==> src/rtl/beta_clk_ctrl_if.sv <==
// beta_clk_ctrl_if: run/step/halt controls, period write port and clock-enable outputs of beta_clk_ctrl
interface beta_clk_ctrl_if #(parameter int CNT_W = 32);
    logic             mode_run;
    logic             step_req;
    logic             halt_req;
    logic             period_wr;
    logic [CNT_W-1:0] period_din;
    logic             tick;
    logic             led;
    logic             running;
    logic [CNT_W-1:0] period_q;
    modport master (output mode_run, step_req, halt_req, period_wr, period_din,
                    input tick, led, running, period_q);
    modport slave (input mode_run, step_req, halt_req, period_wr, period_din,
                   output tick, led, running, period_q);
endinterface

==> src/rtl/beta_clk_ctrl.sv <==
// beta_clk_ctrl: programmable tick generator with run/halt/step control and heartbeat LED.
// Define BETA_CLK_STEP_EN to build in the STEP state and step_req rising-edge detect.
module beta_clk_ctrl #(
    parameter int          CNT_W          = 32,
    parameter int unsigned DEFAULT_PERIOD = 30000000,
    parameter int unsigned MIN_PERIOD     = 2
) (
    input logic            clk,
    input logic            rst,
    beta_clk_ctrl_if.slave bus
);
`ifdef BETA_CLK_STEP_EN
    typedef enum logic [1:0] {IDLE, RUN, STEP} state_t;
`else
    typedef enum logic [1:0] {IDLE, RUN} state_t;
`endif
    state_t           state_q, state_d;
    logic [CNT_W-1:0] count_q, count_d;
    logic [CNT_W-1:0] period_q, period_d;
    logic             tick_q, tick_d;
    logic             led_q, led_d;
    logic             lock_q, lock_d;
`ifdef BETA_CLK_STEP_EN
    logic             step_prev_q;
    logic             step_edge;
    assign step_edge = bus.step_req && !step_prev_q;
    always_ff @(posedge clk or negedge rst) begin
        if (!rst) step_prev_q <= 1'b0;
        else      step_prev_q <= bus.step_req;
    end
`endif
    always_comb begin
        state_d  = state_q;
        count_d  = '0;
        tick_d   = 1'b0;
        period_d = period_q;
        lock_d   = bus.halt_req ? 1'b1 : (bus.mode_run ? lock_q : 1'b0);
        case (state_q)
            RUN: begin
                if (bus.halt_req || !bus.mode_run) state_d = IDLE;
                else if (count_q == period_q - 1'b1) tick_d = 1'b1;
                else count_d = count_q + 1'b1;
            end
`ifdef BETA_CLK_STEP_EN
            // first STEP cycle raises tick, second returns to IDLE
            STEP: begin
                tick_d  = !tick_q;
                state_d = tick_q ? IDLE : STEP;
            end
`endif
            default: begin
                if (bus.mode_run && !lock_q && !bus.halt_req) state_d = RUN;
`ifdef BETA_CLK_STEP_EN
                else if (step_edge) state_d = STEP;
`endif
            end
        endcase
        if (bus.period_wr) begin
            period_d = (bus.period_din < CNT_W'(MIN_PERIOD)) ? CNT_W'(MIN_PERIOD) : bus.period_din;
            count_d  = '0;
            tick_d   = 1'b0;
            state_d  = state_q;
        end
        led_d = led_q ^ tick_d;
    end
    always_ff @(posedge clk or negedge rst) begin
        if (!rst) begin
            state_q  <= IDLE;
            count_q  <= '0;
            period_q <= CNT_W'(DEFAULT_PERIOD);
            tick_q   <= 1'b0;
            led_q    <= 1'b0;
            lock_q   <= 1'b0;
        end else begin
            state_q  <= state_d;
            count_q  <= count_d;
            period_q <= period_d;
            tick_q   <= tick_d;
            led_q    <= led_d;
            lock_q   <= lock_d;
        end
    end
    assign bus.tick     = tick_q;
    assign bus.led      = led_q;
    assign bus.running  = (state_q == RUN);
    assign bus.period_q = period_q;
endmodule

==> src/flat_wrapper.sv <==
// flat-port wrapper written by rule: the top's interface ports become plain ports
module beta_clk_ctrl_flat 
#(
    parameter int          CNT_W          = 32,
    parameter int unsigned DEFAULT_PERIOD = 30000000,
    parameter int unsigned MIN_PERIOD     = 2
)
  (clk, rst, bus_mode_run, bus_step_req, bus_halt_req, bus_period_wr, bus_period_din, bus_tick, bus_led, bus_running, bus_period_q);
  beta_clk_ctrl_if #(.CNT_W(CNT_W)) bus_i ();
  input logic clk;
  input logic rst;
  input wire logic [$bits(bus_i.mode_run)-1:0] bus_mode_run;
  input wire logic [$bits(bus_i.step_req)-1:0] bus_step_req;
  input wire logic [$bits(bus_i.halt_req)-1:0] bus_halt_req;
  input wire logic [$bits(bus_i.period_wr)-1:0] bus_period_wr;
  input wire logic [$bits(bus_i.period_din)-1:0] bus_period_din;
  output wire logic [$bits(bus_i.tick)-1:0] bus_tick;
  output wire logic [$bits(bus_i.led)-1:0] bus_led;
  output wire logic [$bits(bus_i.running)-1:0] bus_running;
  output wire logic [$bits(bus_i.period_q)-1:0] bus_period_q;
  assign bus_i.mode_run = bus_mode_run;
  assign bus_i.step_req = bus_step_req;
  assign bus_i.halt_req = bus_halt_req;
  assign bus_i.period_wr = bus_period_wr;
  assign bus_i.period_din = bus_period_din;
  assign bus_tick = bus_i.tick;
  assign bus_led = bus_i.led;
  assign bus_running = bus_i.running;
  assign bus_period_q = bus_i.period_q;
  beta_clk_ctrl #(.CNT_W(CNT_W), .DEFAULT_PERIOD(DEFAULT_PERIOD), .MIN_PERIOD(MIN_PERIOD)) u_core (.clk(clk), .rst(rst), .bus(bus_i));
endmodule
==> config.mk <==
export PLATFORM = asap7
export DESIGN_NAME = beta_clk_ctrl_flat
export DESIGN_NICKNAME = d
export VERILOG_FILES = /design/src/rtl/beta_clk_ctrl_if.sv /design/src/rtl/beta_clk_ctrl.sv /design/src/flat_wrapper.sv
export SDC_FILE = /design/constraint.sdc
export NUM_CORES = 1
export LEC_CHECK = 0
export BUFFER_PORTS_ARGS = -buffer_cell BUFx2_ASAP7_75t_R
export CORE_MARGIN = 1
export CORE_UTILIZATION = 45
export CORNER = TC
export CTS_CLUSTER_SIZE = 40
export DETAILED_ROUTE_END_ITERATION = 10
export PLACE_DENSITY = 0.81
export SLEW_MARGIN = 20
export SYNTH_ARGS = -nofsm -noshare
export SYNTH_HDL_FRONTEND = slang
export SYNTH_SLANG_ARGS = --single-unit
==> constraint.sdc <==
# times in ps, capacitances in fF
create_clock -name clk -period 480 [get_ports clk]
set_input_delay 96 -clock clk [delete_from_list [all_inputs] [get_ports clk]]
set_output_delay 96 -clock clk [all_outputs]
set_load 0.5 [all_outputs]
==> results of run 1 <==
[layout by cell type, fill, tap and decap left out, types with 8 or more instances in the layout]
| cell | Yosys | routed |
|---|---|---|
| DFFASRHQNx1 | 68 | 68 |
| TIEHIx1 | 1 | 68 |
| BUFx4 | 0 | 9 |
| INVx1 | 43 | 43 |
| OR4x1 | 10 | 10 |
| BUFx2 | 16 | 75 |
| AND4x1 | 41 | 41 |
| XNOR2x2 | 30 | 30 |
| AND5x1 | 8 | 8 |
| NAND2x1 | 15 | 15 |
| OAI21x1 | 9 | 9 |
| OR3x1 | 14 | 14 |
| AO21x1 | 35 | 35 |
| AND3x1 | 33 | 33 |
| BUFx3 | 0 | 19 |
| AND2x2 | 35 | 35 |
| XOR2x2 | 30 | 30 |
[per-layer routing]
layer  global-route usage (%)  wire [microns]
M7                          0               0
M6                          0               0
M5                       2.53              32
M4                       2.71             116
M3                       17.1             644
M2                       17.5             454
[cell usage after synthesis, types with 2 or more instances]
cell	number	area [sq um]
AND2x2	35	3.06
AND3x1	33	2.89
AND4x1	41	4.18
AND4x2	4	0.467
AND5x1	8	0.933
AO21x1	35	3.06
AOI211x1	2	0.350
AOI21x1	5	0.583
BUFx2	16	1.17
BUFx6f	3	0.437
DFFASRHQNx1	68	25.8
INVx1	43	1.88
NAND2x1	15	1.31
NAND3x1	3	0.481
NOR2x1	3	0.262
OA211x2	4	0.467
OA21x2	5	0.510
OA22x2	2	0.292
OAI21x1	9	1.05
OR2x2	5	0.437
OR3x1	14	1.22
OR4x1	10	1.02
OR4x2	3	0.350
OR5x1	5	0.583
XNOR2x2	30	4.81
XOR2x2	30	4.81
[worst paths after layout]
path,to,cells past startpoint
min in group asynchronous,u_core.bus.period_q[31],1
min reg2reg,u_core.lock_q,2
min,u_core.lock_q,2
max reg2reg,u_core.count_q[3],9
max in group asynchronous,u_core.count_q[6],2
max,u_core.count_q[3],9
[power by group through the flow]
stage | registers, mW | clock network [mW] | logic [mW]
after floorplan | 0.131 | 0 | 0.0531
after global placement | 0.133 | 0 | 0.0745
after detailed placement | 0.133 | 0 | 0.0756
after CTS | 0.130 | 0.121 | 0.0759
after global routing | 0.130 | 0.126 | 0.0799
final | 0.130 | 0.121 | 0.0760
[cell type report]
cell class / count / area share, %
Inverter: 43 / 2.48
Tie cell: 68 / 3.92
Timing Repair Buffer: 91 / 9.21
Sequential cell: 68 / 34.0
Clock buffer: 16 / 2.36
Tap cell: 86 / 3.31
Multi-Input combinational cell: 307 / 44.7
[sequential cells by signal, summed over array words and instances (netlist names)]
register and flops:
u_core.lock_q 1, u_core.count_q 32, u_core.state_q 1, u_core.bus.tick 1
u_core.bus.period_q 32, u_core.bus.led 1
[logic make-up after synthesis]
group | after synthesis
flip-flops | 68
buffers and inverters | 63
other | 1
XOR/XNOR | 61
AND/OR/NAND/NOR | 183
AO/OA/AOI/OAI | 63
[through the flow]
step | instance area (sq um) | util, % | hold slack, ps | std cells
floorplan | 66.3 | - | 69.3 | 506
global placement | 74.1 | 53.9 | 72.1 | 663
detailed placement | 74.1 | 53.9 | 73.8 | 663
CTS | 75.9 | 55.3 | 51.2 | 679
global route | 75.9 | 55.3 | 48.7 | 679
finish | 75.9 | 55.3 | 52.5 | 679
==> key figures, run 1 <==
Clocking
  – Cts hold-fix bufs: 0
  – H-tree levels: 3
  – Post-cts sizing count: 0
  – Worst-Skew Late Latency: 62 ps
  – Clk pin slew, worst setup/hold paths: 21 ps
  – CTS Buf Count: 9
  – Post-CTS Setup Bufs: 0
  – # clock sinks: 68
  – Root Driver: BUFx4
  – CTS Buffer Depth: 2
  – TritonCTS clock tree: done

Yosys
  – Synth Instances: 439
  – Main combinational cell family by area after synthesis: simple AND/OR/NAND/NOR gates
  – XOR/XNOR share of the synthesized area: 15.5%
  – Syn Std Cell Area: 63.4 sq um
  – Simple-gate share of the synthesized area: 27.9%
  – Top_reg_cell synth: DFFASRHQNx1
  – Syn_area_per_cell: 0.144 sq um
  – Yosys warns: 1
  – Asr flop ratio synth: 100%
  – Sequential share of the synthesized area: 40.7%
  – Post-synthesis register bit count: 68
  – Compound-Gate Fraction of Synth Area: 10.2%
  – Post-synthesis adder-cell area fraction: 0%
  – Netlist cell types: 34

Setup path
  – Slowest library cell on the worst path: DFFASRHQNx1
  – R2r setup slk: 36 ps
  – Crit path max fanout: 20
  – CP Capture Type: flip-flop
  – CP Launch Type: flip-flop
  – WP buf/inv: 1
  – CP required: 524 ps
  – CP Class: reg -> reg
  – Worst setup startpoint: u_core.bus.period_q[16]
  – Cell Chain, Critical Path: AND4x1 -> AND5x1 -> AND3x1 -> AND5x1 -> XNOR2x2 -> AND4x1 -> NAND2x1 -> BUFx3 -> AND4x2
  – Crit path arrival time: 488 ps
  – CP max stage delay: 75 ps
  – Reg2reg start: u_core.bus.period_q[16]
  – Largest delay share family, worst path: simple AND/OR/NAND/NOR gates

Finish
  – Diode count: 0
  – Storage cell area: 25.8 sq um
  – Area Growth Syn to Fin: 19.7%
  – Multi-input gate area: 33.9 sq um
  – Share of cells above drive strength 1: 38.4%
  – Fillers: 651
  – Final nets: 626

Timing
  – Rel. slew slack: 42.7%
  – Final Hold Fails: 0
  – Crit share post-route: 92.4%
  – Final setup vio count: 0
  – Final setup skew: 3.95 ps
  – Fmax: 2.25 GHz
  – Slew Viols, Final: 0
  – Post-layout min period: 444 ps
  – Fin worst setup slack: 36.5 ps
  – Final setup TNS: 0 ps
  – Worst Tran Pin Value: 183 ps
  – RSZ-0062 raised after global routing: false

Place
  – Placer Congestion: 0.581
  – Dpl hpwl: 1020 microns
  – Place WS: 40.9 ps
  – PortBufs: 71

Global routing
  – GRT overflow: 0
  – Tot GR Track Use: 8.16%
  – Global-route wire length before repair: 2060 microns
  – Largest net degree at the start of global routing: 36
  – Vias in the first global route: 4432

Floorplanning
  – Core footprint: 137 sq um
  – Die area: 192 sq um
  – Site Rows: 43
  – Number of I/O pins: 73
  – Initial Util: 46.2%
  – Die Y-Extent: 13.9 microns
  – Die width: 13.9 microns

Route
  – Vias per cell: 6.79
  – Remaining DRCs: 0
  – Wire length per cell: 1.84 microns
  – Drt pass-1 iters: 3
  – Initial DRC Count: 101
  – Drt total wl: 1250 microns
  – Via Count: 4610
  – Final ANT Viol Nets: 0

Min path
  – Hold path start: bus_halt_req
  – Worst Hold Class: in -> reg

Status
  – Status: finished clean

Pwr
  – P_sw: 0.100 mW
  – Sw Share: 30.7%
  – Part of the total power dissipated in combinational logic: 23.3%
  – Sequential share of power: 39.7%
  – Lkg Pwr: 52.5 nW
  – Int Pwr: 0.226 mW
  – Maximum VDD drop: 1890 uV
  – Pwr dens: 4300 nW/um^2
  – Clock network fraction of total power: 37.0%
  – Tot Pwr: 0.326 mW

Job
  – Max_cap viols: 0
(Power assumes the default switching activity.)
==> run 2, diff against run 1 <==
CELL_PAD_IN_SITES_DETAIL_PLACEMENT = 0   (was default)
CELL_PAD_IN_SITES_GLOBAL_PLACEMENT = 1   (was default)
CORE_UTILIZATION = 42   (was 45)
PLACE_DENSITY = 0.9   (was 0.81)
clock period = 360 ps   (was 480 ps; I/O delays follow)
==> key figures, run 2 (synthesis gave the netlist of run 1 again) <==
Status
  – Status: complete, but fails checks
  – Failing checks: setup timing

Clocking
  – TritonCTS clock tree: done
  – Worst-Skew Late Latency: 63 ps (about the same)
  – CTS Buffer Depth: 2 (unchanged)
  – CTS Buf Count: 9 (unchanged)
  – H-tree levels: 3 (unchanged)
  – Cts hold-fix bufs: 0 (unchanged)
  – Clk pin slew, worst setup/hold paths: 22 ps (+2 ps)
  – # clock sinks: 68 (unchanged)
  – Root Driver: BUFx4

Pwr
  – Maximum VDD drop: 2030 uV (+7.2%)
  – Sw Share: 30.1% (-0.65 points)
  – Int Pwr: 0.325 mW (+44%)
  – Part of the total power dissipated in combinational logic: 27.8% (+4.5 points)
  – P_sw: 0.140 mW (+40%)
  – Pwr dens: 5470 nW/um^2 (+27%)
  – Clock network fraction of total power: 36.4% (-0.6 points)
  – Lkg Pwr: 67.8 nW (+29%)
  – Sequential share of power: 35.8% (-3.9 points)

Setup path
  – Crit path arrival time: 443 ps (-45 ps)
  – Reg-to-Reg End: u_core.count_q[31]
  – Worst R2R Path Depth: 8 (-1)
  – Crit path max fanout: 5 (-75%)
  – Reg2reg start: u_core.count_q[1]
  – CP Class: reg -> reg
  – CP Capture Type: flip-flop
  – R2r setup slk: -39 ps (-75 ps)
  – CP Launch Type: flip-flop
  – CP required: 405 ps (-120 ps)

Place
  – Placed Area: 80.8 sq um (+9.1%)
  – Post-Place Cells: 729 (+10%)
  – Placer Congestion: 0.567 (-2.3%)
  – Place WS: -47.8 ps (-88.7 ps)
  – Dpl hpwl: 1090 microns (+6.8%)
  – PortBufs: 71 (unchanged)

Timing
  – Rel. slew slack: 57.1% (+14 points)
  – Crit share post-route: 111% (+18 points)
  – Min Hold Slack: 24.9 ps (-27.6 ps)
  – Fin worst setup slack: -38.5 ps (-75.0 ps)
  – RSZ-0062 raised after global routing: true
  – Slew Viols, Final: 0 (unchanged)
  – Worst Tran Pin Value: 137 ps (-46.1 ps)
  – Fmax: 2.51 GHz (+11%)
  – Final setup vio count: 34 (+34)
  – Final setup skew: 4.66 ps (+0.716 ps)
  – Final Hold Fails: 0 (unchanged)
  – Post-layout min period: 399 ps (-45.0 ps)

Route
  – Via Count: 4982 (+8.1%)
  – Vias per cell: 6.55 (-3.6%)
  – Wire length per cell: 1.80 microns (-2.2%)
  – Drt total wl: 1370 microns (+9.6%)
  – Drt pass-1 iters: 3 (unchanged)
  – Remaining DRCs: 0 (unchanged)
  – Initial DRC Count: 117 (+16%)
  – Final ANT Viol Nets: 0 (unchanged)

Job
  – Max_cap viols: 0 (unchanged)

Global routing
  – GRT overflow: 0 (unchanged)
  – GRT M4 Usage: 2.77% (+0.064 points)
  – M3 track demand over resource: 17.5% (+0.34 points)
  – Tot GR Track Use: 8.22% (+0.063 points)
  – Top Usage Layer GRT: M3
  – Global-route wire length before repair: 2210 microns (+7.3%)
  – Vias in the first global route: 4762 (+7.4%)
  – Largest net degree at the start of global routing: 35 (-2.8%)
  – M2 Resource Use GR: 17.3% (-0.19 points)

Min path
  – Worst Hold Class: in -> async

Finish
  – Diode count: 0 (unchanged)
  – Storage cell area: 25.8 sq um (unchanged)
  – Commonest non-fill, non-tap cell in the layout: BUFx3
  – Final non-filler cell area: 85.1 sq um (+12%)
  – Largest registers: u_core.bus.period_q x32, u_core.count_q x32
  – Final nets: 705 (+13%)
  – Multi-input gate area: 35.6 sq um (+4.8%)
  – Post-route insts no fill: 761 (+12%)
  – Most frequent cells in the layout: BUFx3 (90), BUFx2 (72), DFFASRHQNx1 (68), TIEHIx1 (68), INVx1 (43)
  – Fillers: 707 (+8.6%)
  – Area Growth Syn to Fin: 34.3%
  – Share of cells above drive strength 1: 47.8% (+9.4 points)

Floorplanning
  – Die area: 204 sq um (+6.1%)
  – Core footprint: 148 sq um (+8.0%)
  – Site Rows: 45 (+4.7%)
  – Die width: 14.3 microns (+3.0%)
  – Die Y-Extent: 14.3 microns (+3.0%)
  – Number of I/O pins: 73 (unchanged)
  – Initial Util: 42.7% (-3.4 points)
## run 2: worst max-delay path by stage
stage                                 start            endpoint  slack, ps  cells after the start
final                     u_core.count_q[1]  u_core.count_q[31]        -39                      8
after floorplan           u_core.count_q[2]  u_core.count_q[31]       -107                     11
after CTS                 u_core.count_q[1]  u_core.count_q[31]        -39                      8
after detailed placement  u_core.count_q[4]  u_core.count_q[31]        -48                      8
after global placement    u_core.count_q[4]  u_core.count_q[31]        -43                      8
after global routing      u_core.count_q[4]  u_core.count_q[31]        -46                      8
## run 2: layout make-up
class / count / share of cell area (%)
sequential: 68 / 30.3
clock buffer: 15 / 2.23
tap: 90 / 3.08
inverter: 43 / 2.21
multi-input combinational: 307 / 41.8
timing repair buffer: 170 / 16.9
tie: 68 / 3.50
## run 2: stage by stage
step                      power, mW  util [%]  setup TNS (ps)
final                         0.465      57.4           -1025
after global routing          0.480      57.4           -1299
after CTS                     0.464      56.8           -1001
after detailed placement      0.296      54.5            -906
after global placement        0.294      54.5            -763
after floorplan               0.247         -           -1172
## run 2: timing repair
action	4_1_cts	5_1_grt
gates cloned	3	1
setup buffers	8	5
resized for setup	16	11
endpoints found under the hold margin	0	0
pin swaps	15	3
setup endpoints to repair	33	34
## run 2: power groups by stage
stage          logic, mW  registers, mW  clock network, mW
2_1_floorplan     0.0721          0.175                  0
3_3_place_gp       0.123          0.171                  0
3_5_place_dp       0.124          0.172                  0
4_1_cts            0.128          0.167              0.169
5_1_grt            0.136          0.167              0.177
6_report           0.130          0.167              0.169
## run 2: critical path, cell delays in order (launching register included)
cell	delay (ps)
DFFASRHQNx1	63
OR4x1	44
OR4x2	48
OR3x1	35
OR3x2	39
OR4x2	49
OR5x1	43
XOR2x2	35
AND3x2	26
## run 2: metal layers
layer | wire length, microns | up-vias
M1 | - | 1922
M2 | 482 | 2694
M3 | 697 | 331
M4 | 155 | 35
M5 | 31 | 0
M6 | 0 | 0
M7 | 0 | -
==> run 3, diff against run 2 <==
CORE_ASPECT_RATIO = 1.75   (was default)
==> key figures, run 3 (synthesis gave the netlist of run 1 again) <==
Status
  – Status: complete, but fails checks
  – Failing checks: setup timing

Clocking
  – CTS Buffer Depth: 2 (unchanged)
  – Worst-Skew Late Latency: 63 ps (about the same)
  – Clk pin slew, worst setup/hold paths: 24 ps (about the same)
  – TritonCTS clock tree: done
  – Root Driver: BUFx4
  – CTS Buf Count: 9 (unchanged)
  – # clock sinks: 68 (unchanged)
  – H-tree levels: 3 (unchanged)

Timing
  – Crit share post-route: 112% (+0.90 points)
  – Final setup vio count: 33 (-2.9%)
  – Slew Viols, Final: 0 (unchanged)
  – Post-layout min period: 402 ps (+3.24 ps)
  – RSZ-0062 raised after global routing: true
  – Rel. slew slack: 62.1% (+5.0 points)
  – Fin worst setup slack: -41.7 ps (-3.24 ps)
  – Fmax: 2.49 GHz (-0.81%)
  – Final setup skew: 4.60 ps (-0.0616 ps)
  – Min Hold Slack: 20.2 ps (-4.75 ps)
  – Final setup TNS: -1110 ps (-84.4 ps)
  – Worst Tran Pin Value: 121 ps (-16.0 ps)
  – Final Hold Fails: 0 (unchanged)

Pwr
  – Tot Pwr: 0.446 mW (-4.2%)
  – Lkg Pwr: 65.8 nW (-3.0%)
  – Maximum VDD drop: 1560 uV (-23%)
  – Pwr dens: 5270 nW/um^2 (-3.7%)

Floorplanning
  – Die area: 206 sq um (+0.94%)
  – Core footprint: 147 sq um (-0.80%)
  – Die width: 11.3 microns (-21%)
  – Die Y-Extent: 18.2 microns (+28%)
  – Site Rows: 59 (+31%)
  – Number of I/O pins: 73 (unchanged)
  – Initial Util: 43.1% (+0.34 points)

Finish
  – Fillers: 763 (+7.9%)
  – Final non-filler cell area: 84.6 sq um (-0.53%)
  – Largest registers: u_core.bus.period_q x32, u_core.count_q x32
  – Share of cells above drive strength 1: 46.6% (-1.2 points)
  – Diode count: 0 (unchanged)
  – Final core utilization: 57.5% (+0.15 points)
  – Commonest non-fill, non-tap cell in the layout: BUFx3
  – Post-route insts no fill: 781 (+2.6%)
  – Area Growth Syn to Fin: 33.6%
  – Final nets: 697 (-1.1%)
  – Most frequent cells in the layout: BUFx3 (81), BUFx2 (72), DFFASRHQNx1 (68), TIEHIx1 (68), INVx1 (43)

Setup path
  – Crit path top cell by count: OR4x2
  – CP required: 406 ps (about the same)
  – Largest delay share family, worst path: simple AND/OR/NAND/NOR gates
  – Crit path max fanout: 4 (-1)
  – CP max stage delay: 64 ps (about the same)
  – CP Class: reg -> reg
  – WP buf/inv: 0 (unchanged)
  – Worst setup startpoint: u_core.count_q[4]
  – CP Launch Type: flip-flop
  – CP Capture Type: flip-flop
  – Cell Chain, Critical Path: OR4x1 -> OR4x2 -> OR3x1 -> OR3x2 -> OR4x2 -> OR5x1 -> XOR2x2 -> AND3x2
  – Crit path arrival time: 447 ps (+4 ps)
  – Slowest library cell on the worst path: DFFASRHQNx1
  – Reg2reg start: u_core.count_q[4]

Place
  – Placer Congestion: 0.568 (+0.21%)
  – Place WS: -42.1 ps (+5.72 ps)
  – Post-Place Cells: 753 (+3.3%)
  – Placed Area: 81.3 sq um (+0.65%)
  – Dpl hpwl: 1140 microns (+5.0%)
  – PortBufs: 71 (unchanged)

Job
  – Max_cap viols: 0 (unchanged)

Min path
  – Worst Hold Class: in -> async

Route
  – Via Count: 4933 (-0.98%)
  – Vias per cell: 6.32 (-3.5%)
  – Drt total wl: 1400 microns (+2.1%)
  – Final ANT Viol Nets: 0 (unchanged)
  – Remaining DRCs: 0 (unchanged)
  – Initial DRC Count: 49 (-58%)
  – Drt pass-1 iters: 4 (+1)
  – Wire length per cell: 1.79 microns (-0.49%)

Global routing
  – Vias in the first global route: 4914 (+3.2%)
  – GRT overflow: 0 (unchanged)
  – Largest net degree at the start of global routing: 37 (+5.7%)
  – Global-route wire length before repair: 2240 microns (+1.6%)
  – Tot GR Track Use: 8.48% (+0.26 points)
==> run 3: timing repair <==
action	4_1_cts	5_1_grt
hold buffers	0	0
resized for setup	18	3
setup buffers	8	1
cloned	3	1
setup endpoints to repair	34	34
pin swaps	20	4
==> run 3: area by class of cell <==
cell class	count	area, sq um	area share (%)
tie	68	2.97	3.51
multi-input combinational	307	35.3	41.7
inverter	43	1.88	2.22
clock inverter	3	0.248	0.293
clock buffer	12	1.37	1.62
tap	118	3.44	4.07
sequential	68	25.8	30.5
timing repair buffer	162	13.7	16.2
==> run 3: worst paths after layout <==
kind                                                 to  slack (ps)  cells after the start
worst max-delay path                 u_core.count_q[31]         -42                      8
min in group clk                          u_core.lock_q          25                      2
max in group asynchronous             u_core.count_q[6]         246                      2
worst min-delay path            u_core.bus.period_q[28]          20                      1
worst max register to register       u_core.count_q[31]         -42                      8
worst min register to register            u_core.lock_q          75                      2
==> run 3: per-layer routing <==
metal / global-route usage, % / wire [microns] / share of wire [%] / up-vias
M1: - / - / - / 1906
M4: 2.67 / 101 / 7.2 / 51
M6: 0 / 0 / 0 / 0
M7: 0 / 0 / 0 / -
M5: 2.80 / 50 / 3.6 / 0
M2: 14.6 / 417 / 30 / 2737
M3: 20.5 / 826 / 59 / 239
==> run 3: power by group <==
group | internal (mW) | total [mW] | switching [mW]
combinational | 0.0689 | 0.128 | 0.0586
clock | 0.0721 | 0.151 | 0.0794
sequential | 0.159 | 0.167 | 0.00746
